===== config.mk =====
export PLATFORM = ihp-sg13g2
export DESIGN_NAME = phase_diff
export DESIGN_NICKNAME = d
export VERILOG_FILES = /design/src/rtl/phase_diff.sv
export SDC_FILE = /design/constraint.sdc
export NUM_CORES = 1
export LEC_CHECK = 0
export BUFFER_PORTS_ARGS = -buffer_cell sg13g2_buf_4
export CORE_ASPECT_RATIO = 2
export CORE_MARGIN = 20
export CORE_UTILIZATION = 58
export CTS_CLUSTER_DIAMETER = 60
export CTS_CLUSTER_SIZE = 6
export DETAILED_ROUTE_END_ITERATION = 6
export PLACE_DENSITY = 0.83
export SYNTH_ARGS = -nofsm -noshare
export SYNTH_HDL_FRONTEND = slang
export SYNTH_SLANG_ARGS = --single-unit

===== constraint.sdc =====
create_clock -name clk -period 3.4 [get_ports clk]
set_input_delay 0.51 -clock clk [delete_from_list [all_inputs] [get_ports clk]]
set_output_delay 0.51 -clock clk [all_outputs]
set_load 0.02 [all_outputs]

===== src/rtl/phase_diff.sv =====
// phase_diff: wrapped phase difference of two hydrophone channels.
//   out = in_phase1 - in_phase2, wrapped into (-180, +180] deg, loaded on data_rdy.
// Ports:
//   clk        - system clock, rising edge
//   reset      - synchronous active-high reset, clears out (priority over data_rdy)
//   data_rdy   - one-cycle strobe: inputs valid, compute and load out
//   in_phase1  - channel 1 phase, signed, deg * 2^FRAC
//   in_phase2  - channel 2 phase, signed, deg * 2^FRAC
//   out        - registered wrapped difference, signed, deg * 2^FRAC
module phase_diff #(
  parameter int W    = 19,
  parameter int FRAC = 10
) (
  input  logic         clk,
  input  logic         reset,
  input  logic         data_rdy,
  input  logic [W-1:0] in_phase1,
  input  logic [W-1:0] in_phase2,
  output logic [W-1:0] out
);

  localparam int P180_I = 180 * (2 ** FRAC);
  localparam int P360_I = 360 * (2 ** FRAC);

  localparam logic signed [W:0] P180 = (W+1)'(P180_I);
  localparam logic signed [W:0] N180 = (W+1)'(-P180_I);
  localparam logic signed [W:0] P360 = (W+1)'(P360_I);

  logic signed [W:0]   d;
  logic signed [W:0]   w;
  logic        [W-1:0] out_d;
  logic        [W-1:0] out_q;

  always_comb begin
    // One extra bit so the raw difference can never overflow.
    d = {in_phase1[W-1], in_phase1} - {in_phase2[W-1], in_phase2};

    // Half-open interval: +180 is kept, -180 maps to +180.
    if (d > P180) begin
      w = d - P360;
    end else if (d <= N180) begin
      w = d + P360;
    end else begin
      w = d;
    end

    out_d = out_q;
    if (data_rdy) begin
      out_d = w[W-1:0];
    end
  end

  always_ff @(posedge clk) begin
    if (reset) begin
      out_q <= '0;
    end else begin
      out_q <= out_d;
    end
  end

  assign out = out_q;

endmodule


==> results of run 1 <==
[cell families after synthesis]
| kind of cell | count (synthesis) |
|---|---|
| and+or+nand+nor | 223 |
| AOI/OAI and AO/OA | 84 |
| buffers and inverters | 36 |
| xor gates and xnor gates | 22 |
| DFF | 19 |
| muxes | 5 |
| other | 1 |
[routing by layer]
metal | vias up | share of wire (%) | wire length (um)
Metal2 | 1313 | 61 | 6350
Metal4 | 0 | 8.0 | 837
Metal3 | 140 | 31 | 3280
Metal1 | 1519 | - | -
Metal5 | - | 0 | 0
[stage by stage]
stage | instance area, um2 | utilization (%)
finish | 5550 | 73.5
global route | 5550 | 73.5
CTS | 5550 | 73.5
detailed placement | 5470 | 72.5
global placement | 5470 | 72.5
floorplan | 4680 | -
[report_power, final]
part	internal (mW)	switching [mW]	total, mW
sequential	0.337	0.0102	0.347
combinational	0.147	0.180	0.327
clock	0.0549	0.0493	0.104
total	0.539	0.239	0.779
[cells in the final DEF, fill, tap and decap left out, drive strengths merged]
master,instances
buf,83
nor2,47
nand2,32
a21oi,31
nor2b,27
nand2b,26
o21ai,24
nor3,20
nand3,20
dfrbpq,19
tiehi,19
inv,17
xnor2,17
a21o,13
a221oi,11
and2,10
nand4,8
or4,8
or2,8
and3,6
nor4,6
a22oi,5
xor2,5
mux2,5
nand3b,3
or3,2
[worst register-to-register path, stage by stage (launching register included)]
cell and delay (ns):
dfrbpq_1 0.19, and3_1 0.08, or4_1 0.19
[path summary, 6_finish.rpt]
check             cells after the start    startpoint  slack (ns)  endpoint
setup / recovery                     17  in_phase2[0]        0.34   out[15]
hold / removal                        2        out[3]        0.32    out[3]
setup reg to reg                      2       out[15]        2.83   out[15]
hold reg to reg                       2        out[3]        0.32    out[3]
[final cells by class]
class,count,area (um2)
clock buffer,5,72.6
clock inverter,1,5.44
multi-input combinational,334,3320
timing repair buffer,78,994
fill,416,2000
sequential,19,931
tie,19,138
inverter,16,87.1
==> flow_summary_export.csv, run 1 <==
group,metric,value,unit
outcome,status,"finished clean",
global_route,grtUsageTotal,8.80,%
clock_network,cts_inserted_buffers,5,
finish,nNetsFinal,514,
global_route,busiest_layer,"Metal2",
placement,portBuffers,59,
floorplanning,die_area,17000,um2
global_route,first_global_vias,2700,
global_route,antenna_found_initial,0,
critical_path,crit_required,3.47,ns
synth,syn_avg_cell_area,11.7,um2
routing,via_count,2972,
finish,drive_above_1_share,15.0,%
synth,ys.flop_type,"dfrbpq_1",
critical_path,endpoint_kind,"flip-flop",
routing,firstDrtPassIters,4,
critical_path,cp_cell_sequence,"buf_4 > nor2b_2 > a221oi_1 > a22oi_1 > o21ai_1 > o21ai_1 > a22oi_1 > buf_1 > a221oi_1 > o21ai_1 > nor3_1 > buf_1 > nand2b_1 > a21oi_1 > nor2_1 > a221oi_1 > or4_1",
synth,synth_most_common_cell,"nor2_1",
critical_path,slowest_delay,0.22,ns
sta,worst_slack,0.340,ns
clock_network,clockBufferDepth,2,
global_route,grt_start_max_net_pins,9,
floorplanning,die_h,165,um
routing,drc_errors,0,
routing,dr.first_iter.drc_count,252,
floorplanning,die-width,103,um
clock_network,clkSinkCount,19,
clock_network,htreeDepth,2,
power,p_leak,151,nW
clock_network,postCtsHoldBufs,0,
placement,post-place-ws,0.197,ns
placement,gp_congestion,0.517,
floorplanning,n_tap_cell,0,
synth,ys_top_cells_by_area,"dfrbpq_1 (20%), nor2_1 (7.3%), a21oi_1 (6.2%)",
clock_network,root_buffer,"buf_4",
routing,postRouteAntennaNets,0,
synth,ys_ff_latch,19,
critical_path,path_class,"in -> reg",
synth,synth_cell_types,34,
critical_path,setup.worst_path.start_class,"input pin",
clock_network,cts_tree,"built",
sta,period_needed,3.06,ns
sta,whs,0.316,ns
sta,max_slew.worst_pin.slew,0.331,ns
clock_network,cts_setup_buffers,0,
global_route,grt_pass1_wl,16700,um
sta,finalSetupViolCount,0,
sta,max_freq,327,MHz
critical_path,critPathSlowestCell,"a22oi_1",
sta,min_period_over_period,90.0,%
synth,synth_xor_area_share,7.02,%
critical_path,cp_max_fo,7,
global_route,use_metal2,28.7,%
synth,synth_compound_area_share,19.3,%
global_route,overflow,0,
finish,instances_no_fill,472,
synth,synth_top_cell_by_area,"dfrbpq_1",
floorplanning,io_pins,60,
finish,areaGrowthSynthToFinish,22.0,%
synth,synth_cells,390,
sta,finalSetupTns,0,ns
synth,synth_area,4550,um2
routing,via_per_inst,6.30,
power,ir_worst_vdd,0.00239,V
sta,hold_viol,0,
clock_network,clk_latency,0.18,ns
min_path,hold_path.class,"reg -> reg",
floorplanning,num_rows,32,
synth,muxShareOfSynthArea,2.00,%
critical_path,cp.arrival,3.13,ns
critical_path,cp_num_buf_inv,3,
critical_path,crit_family,"compound AO/OA/AOI/OAI gates",
flow_run,drv_cap,0,
global_route,metal4_usage,0.775,%
power,power_density,140,nW/um2
sta,fin_skew,0,ns
routing,drt_wl_total,10500,um
clock_network,clkTransAtPathRegs,0.04,ns
synth,yosysTopAreaCellShare,20.5,%
floorplanning,coreArea,7550,um2
floorplanning,initial_core_util,60.2,%
routing,wl_per_cell,22.2,um
placement,place_hpwl,9160,um
sta,drv_fanout,0,
synth,synthSimpleGateAreaFrac,44.7,%
clock_network,cts.repair.resized,0,
finish,diodes,0,
sta,rsz0062_at_grt,"false",
synth,synth_commonest_cells,"nor2_1 (46), a21oi_1 (31), nand2_1 (31)",
sta,slew_viol_final,0,
finish,largest_register_ffs,19,
global_route,metal3_usage,9.03,%
synth,ys_seq_area_share,20.5,%
synth,synth-warning-count,1,
sta,slew_headroom,86.8,%
power,total_power,0.779,mW
placement,place_inst,466,
synth,synth_comb_area_leader,"simple AND/OR/NAND/NOR gates",
(Power assumes the default switching activity.)
==> run 2, diff against run 1 <==
==> constraint.sdc (replaced) <==
create_clock -name clk -period 3.1 [get_ports clk]
set_input_delay 0.465 -clock clk [delete_from_list [all_inputs] [get_ports clk]]
set_output_delay 0.465 -clock clk [all_outputs]
set_load 0.02 [all_outputs]
==> run 2 against run 1 <==
Net effect: register-to-register slack worse by 0.30 ns; combinational power up 11%; critical path type unchanged; first-iteration DRC count up 4.4%; power up 10%; largest cell class unchanged.
==> flow_summary_export.csv, run 2 (synthesis gave the netlist of run 1 again) <==
group,metric,value,unit
outcome,status,"finished clean",
clock_network,clkSinkCount,19,
critical_path,setup.worst_path.start_class,"input pin",
sta,finalSetupViolCount,0,
critical_path,path_class,"in -> reg",
routing,drt_wl_total,10300,um
placement,place_inst,475,
critical_path,crit_required,3.17,ns
clock_network,cts_inserted_buffers,5,
routing,postRouteAntennaNets,0,
global_route,grt_start_max_net_pins,9,
finish,most-common-layout-cells,"buf_4 (64), nor2_1 (46), nand2_1 (31), a21oi_1 (31), buf_1 (29)",
critical_path,reg2reg_from,"out[15]",
critical_path,cp_num_buf_inv,4,
routing,dr.first_iter.drc_count,263,
min_path,hold_path.class,"reg -> reg",
routing,drc_errors,0,
critical_path,cp_cell_sequence,"buf_4 > inv_1 > a21oi_1 > or4_1 > or4_1 > o21ai_1 > a22oi_1 > buf_1 > a221oi_1 > nand4_1 > buf_1 > nor3_1 > o21ai_1 > a21oi_1 > nor2_1 > a221oi_1 > or4_1",
sta,drv_fanout,0,
sta,max_slew.worst_pin.slew,0.277,ns
sta,fin_skew,0,ns
floorplanning,coreArea,7550,um2
floorplanning,io_pins,60,
critical_path,cp_max_fo,6,
finish,nNetsFinal,526,
finish,stdcell_area,5640,um2
clock_network,cts_tree,"built",
floorplanning,die_h,165,um
finish,largest_register_ffs,19,
critical_path,cp.arrival,2.97,ns
sta,finalSetupTns,0,ns
routing,via_per_inst,6.10,
critical_path,endpoint_kind,"flip-flop",
routing,wl_per_cell,21.2,um
finish,areaGrowthSynthToFinish,24.0,%
placement,postPlaceCellArea,5540,um2
clock_network,clockBufferDepth,2,
clock_network,postCtsHoldBufs,0,
flow_run,drv_cap,0,
routing,via_count,2950,
placement,portBuffers,59,
placement,gp_congestion,0.518,
clock_network,root_buffer,"buf_4",
clock_network,clk_latency,0.18,ns
critical_path,cp-startpoint,"in_phase1[6]",
clock_network,htreeDepth,2,
sta,max_freq,345,MHz
finish,final_common_cell,"buf_4",
finish,drive_above_1_share,15.1,%
sta,min_period_over_period,93.4,%
floorplanning,die_area,17000,um2
floorplanning,initial_core_util,60.2,%
critical_path,crit_family,"compound AO/OA/AOI/OAI gates",
global_route,first_global_vias,2683,
sta,rsz0062_at_grt,"false",
min_path,min-delay-start,"out[3]",
routing,firstDrtPassIters,5,
finish,instances_no_fill,484,
floorplanning,die-width,103,um
global_route,overflow,0,
power,p_leak,146,nW
power,ir_worst_vdd,0.00227,V
floorplanning,n_tap_cell,0,
sta,period_needed,2.90,ns
clock_network,clkTransAtPathRegs,0.04,ns
placement,place_hpwl,8900,um
critical_path,slowest_delay,0.25,ns
global_route,grtUsageTotal,8.79,%
global_route,grt_pass1_wl,16700,um
sta,hold_viol,0,
clock_network,cts.repair.resized,0,
power,power_density,152,nW/um2
critical_path,critPathSlowestCell,"or4_1",
sta,slew_viol_final,0,
floorplanning,num_rows,32,
sta,slew_headroom,89.0,%
global_route,antenna_found_initial,0,
finish,diodes,0,
critical_path,cp_common_cell,"or4_1",
[run 2: repair_timing]
| action | 4_1_cts | 5_1_grt |
|---|---|---|
| setup endpoints to repair | 0 | 3 |
| hold endpoints to repair | 0 | 0 |
| setup buffers | 0 | 3 |
[run 2: final timing paths]
kind         cells past startpoint  endpoint  slack (ns)
max                             17   out[15]        0.20
min                              2    out[3]        0.32
max reg2reg                      2   out[15]        2.53
min reg2reg                      2    out[3]        0.32
[run 2: layout make-up]
cell class,instances,area [um2]
flip-flops and latches,19,931
clock inverters,1,5.44
fillers,412,1910
multi-input cells,334,3320
inverters,16,87.1
tie cells,19,138
clock buffers,5,72.6
repair buffers,90,1090
[run 2: routing by layer]
metal   GRT usage [%]  wire length (um)  up-vias
Metal4          0.865               872        2
Metal2           28.7              6270     1243
Metal5              0                 4        -
Metal3           8.93              3120      157
Metal1              -                 -     1548
[run 2: tightest hold or removal path, cell delays in order (launching register included)]
cell and delay, ns:
dfrbpq_1 0.19, nor2_1 0.06, nor3_1 0.04
[run 2: where the power goes]
part	switching (mW)	total, mW	internal (mW)
sequential	0.0121	0.382	0.370
clock	0.0522	0.112	0.0601
combinational	0.196	0.363	0.167
total	0.261	0.858	0.597
[run 2: per-stage QoR]
stage	setup slack, ns	hold slack (ns)	total power [mW]	util, %
after floorplan	0.268	0.341	0.616	-
after global placement	0.112	0.308	0.738	73.3
after detailed placement	0.0450	0.311	0.744	73.3
after CTS	0.237	0.323	0.858	74.4
after global routing	0.00241	0.358	0.910	74.7
final	0.204	0.320	0.858	74.7
==> run 3, diff against run 2 <==
--- a/config.mk
+++ b/config.mk
@@ -7,12 +7,12 @@
 export LEC_CHECK = 0
 export BUFFER_PORTS_ARGS = -buffer_cell sg13g2_buf_4
 export CORE_ASPECT_RATIO = 2
-export CORE_MARGIN = 20
 export CORE_UTILIZATION = 58
 export CTS_CLUSTER_DIAMETER = 60
 export CTS_CLUSTER_SIZE = 6
 export DETAILED_ROUTE_END_ITERATION = 6
 export PLACE_DENSITY = 0.83
+export RECOVER_POWER = 100
 export SYNTH_ARGS = -nofsm -noshare
 export SYNTH_HDL_FRONTEND = slang
 export SYNTH_SLANG_ARGS = --single-unit
==> run 3 against run 2 <==
Net effect: non-clock buffer count fell by 2; power fell by 1.2%; hold slack got worse by 0.0048 ns; utilization decreased by 1.3 points; via count grew 2.4%; sequential cell count did not move; combinational power fell by 3%; first-iteration DRC count shrank 1.5%; clock power is essentially flat; cell area fell by 2.5%.
==> flow_summary_export.csv, run 3 (synthesis gave the netlist of run 1 again) <==
group,metric,value,unit
finish,multi_input_area,3340,um2
sta,slew_viol_final,0,
placement,portBuffers,59,
sta,slew_headroom,87.9,%
sta,drv_fanout,0,
finish,drive_above_1_share,11.4,%
finish,seqCellArea,931,um2
finish,largest_register_ffs,19,
finish,final_common_cell,"buf_1",
routing,dr.first_iter.drc_count,259,
global_route,antenna_found_initial,0,
power,p_leak,151,nW
floorplanning,coreArea,7490,um2
routing,postRouteAntennaNets,0,
sta,finalSetupViolCount,0,
outcome,status,"finished clean",
sta,period_needed,2.89,ns
finish,nNetsFinal,524,
critical_path,cp_max_fo,6,
critical_path,slowest_delay,0.24,ns
routing,drc_errors,0,
floorplanning,die_area,15600,um2
floorplanning,num_rows,32,
critical_path,cp_common_cell,"buf_1",
clock_network,clkSinkCount,19,
clock_network,clkTransAtPathRegs,0.04,ns
finish,most-common-layout-cells,"buf_1 (49), nor2_1 (44), buf_4 (44)",
critical_path,rrSetupSlack,2.50,ns
finish,diodes,0,
global_route,grt_start_max_net_pins,9,
critical_path,endpoint_kind,"flip-flop",
routing,dr_wl_metal3,3110,um
critical_path,cp.arrival,2.94,ns
global_route,first_global_vias,2726,
power,ir_worst_vdd,0.00122,V
critical_path,crit_required,3.15,ns
clock_network,clockBufferDepth,2,
sta,hold_viol,0,
floorplanning,n_tap_cell,0,
critical_path,path_class,"in -> reg",
min_path,holdPathEnd,"out[0]",
floorplanning,die_h,160,um
routing,drt_wl_total,10800,um
placement,gp_congestion,0.497,
finish,num-fill-cells,405,
placement,place_hpwl,9390,um
clock_network,cts_inserted_buffers,5,
routing,via_per_inst,6.27,
finish,areaGrowthSynthToFinish,20.8,%
clock_network,root_buffer,"buf_4",
critical_path,critPathSlowestCell,"or4_1",
min_path,hold_path.class,"reg -> reg",
min_path,min-delay-start,"out[0]",
power,power_density,154,nW/um2
sta,min_period_over_period,93.2,%
flow_run,drv_cap,0,
clock_network,htreeDepth,2,
routing,wl_per_cell,22.4,um
critical_path,reg2reg_to,"out[15]",
critical_path,cp-startpoint,"in_phase1[6]",
clock_network,clk_latency,0.18,ns
critical_path,ff2ff_path_depth,2,
global_route,overflow,0,
critical_path,cp_cell_sequence,"buf_4 > inv_1 > a21oi_1 > or4_1 > or4_1 > o21ai_1 > a22oi_1 > buf_1 > a221oi_1 > nand4_1 > buf_1 > nor3_1 > o21ai_1 > buf_1 > a21o_1 > nand3_1 > mux2_1 > a21oi_1",
finish,final_core_util,73.4,%
global_route,grtUsageTotal,9.85,%
routing,via_count,3021,
clock_network,cts_tree,"built",
critical_path,reg2reg_from,"out[15]",
routing,firstDrtPassIters,4,
min_path,hold_depth,2,
floorplanning,io_pins,60,
critical_path,setup.worst_path.start_class,"input pin",
routing,wl_metal2,6630,um
clock_network,postCtsHoldBufs,0,
sta,max_freq,346,MHz
floorplanning,initial_core_util,60.7,%
sta,whs,0.315,ns
global_route,grt_pass1_wl,17400,um
sta,max_slew.worst_pin.slew,0.303,ns
sta,fin_skew,0,ns
routing,dr_wl_metal4,1070,um
floorplanning,die-width,97.6,um
-- run 3: cell types whose count changed in the layout (fill, tap and decap cells not counted), sizes merged --
cell	change
buf	-2
-- run 3: worst max-delay path, delay by kind of cell --
family                 cells  cell delay (ns)
buffers and inverters      5             0.56
AOI/OAI and AO/OA          7             0.91
and+or+nand+nor            5             0.83
muxes                      1             0.17
-- run 3: power by group --
group / internal (mW) / switching [mW]
clock: 0.0602 / 0.0535
combinational: 0.148 / 0.204
sequential: 0.370 / 0.0108
-- run 3: worst max-delay path by stage --
stage / endpoint / slack, ns / depth (start not counted)
2_1_floorplan: out[15] / 0.27 / 16
3_3_place_gp: out[15] / 0.06 / 17
3_5_place_dp: out[15] / -0.01 / 15
4_1_cts: out[15] / 0.17 / 15
5_1_grt: out[18] / -0.002 / 17
6_report: out[13] / 0.21 / 18
-- run 3: routing by layer --
layer   part of all wire [%]  vias to the layer above  global-route usage [%]
Metal1                     -                     1544                       -
Metal2                    61                     1318                    32.0
Metal3                    29                      157                    9.28
Metal4                   9.9                        2                   0.952
Metal5                     0                        -                       0
-- run 3: area by class of cell --
class / instances / area share, %
Tie cell: 19 / 2.51
Timing Repair Buffer: 88 / 16.8
Clock inverter: 1 / 0.0991
Sequential cell: 19 / 16.9
Inverter: 16 / 1.59
Clock buffer: 5 / 1.32
Multi-Input combinational cell: 334 / 60.8
-- run 3: repair_timing --
| item | 4_1_cts | 5_1_grt |
|---|---|---|
| setup endpoints to repair | 0 | 2 |
| gates resized for setup | 0 | 4 |
| endpoints found under the hold margin | 0 | 0 |
| setup buffers | 0 | 2 |
-- run 3: per-stage QoR --
stage | setup TNS (ns) | total power, mW | setup slack [ns] | instance area (um2) | cells
after floorplan | 0 | 0.616 | 0.268 | 4680 | 408
after global placement | 0 | 0.739 | 0.0627 | 5530 | 474
after detailed placement | -0.0119 | 0.747 | -0.0119 | 5530 | 474
after CTS | 0 | 0.861 | 0.172 | 5600 | 480
after global routing | -0.00195 | 0.898 | -0.00195 | 5490 | 482
final | 0 | 0.847 | 0.210 | 5490 | 482
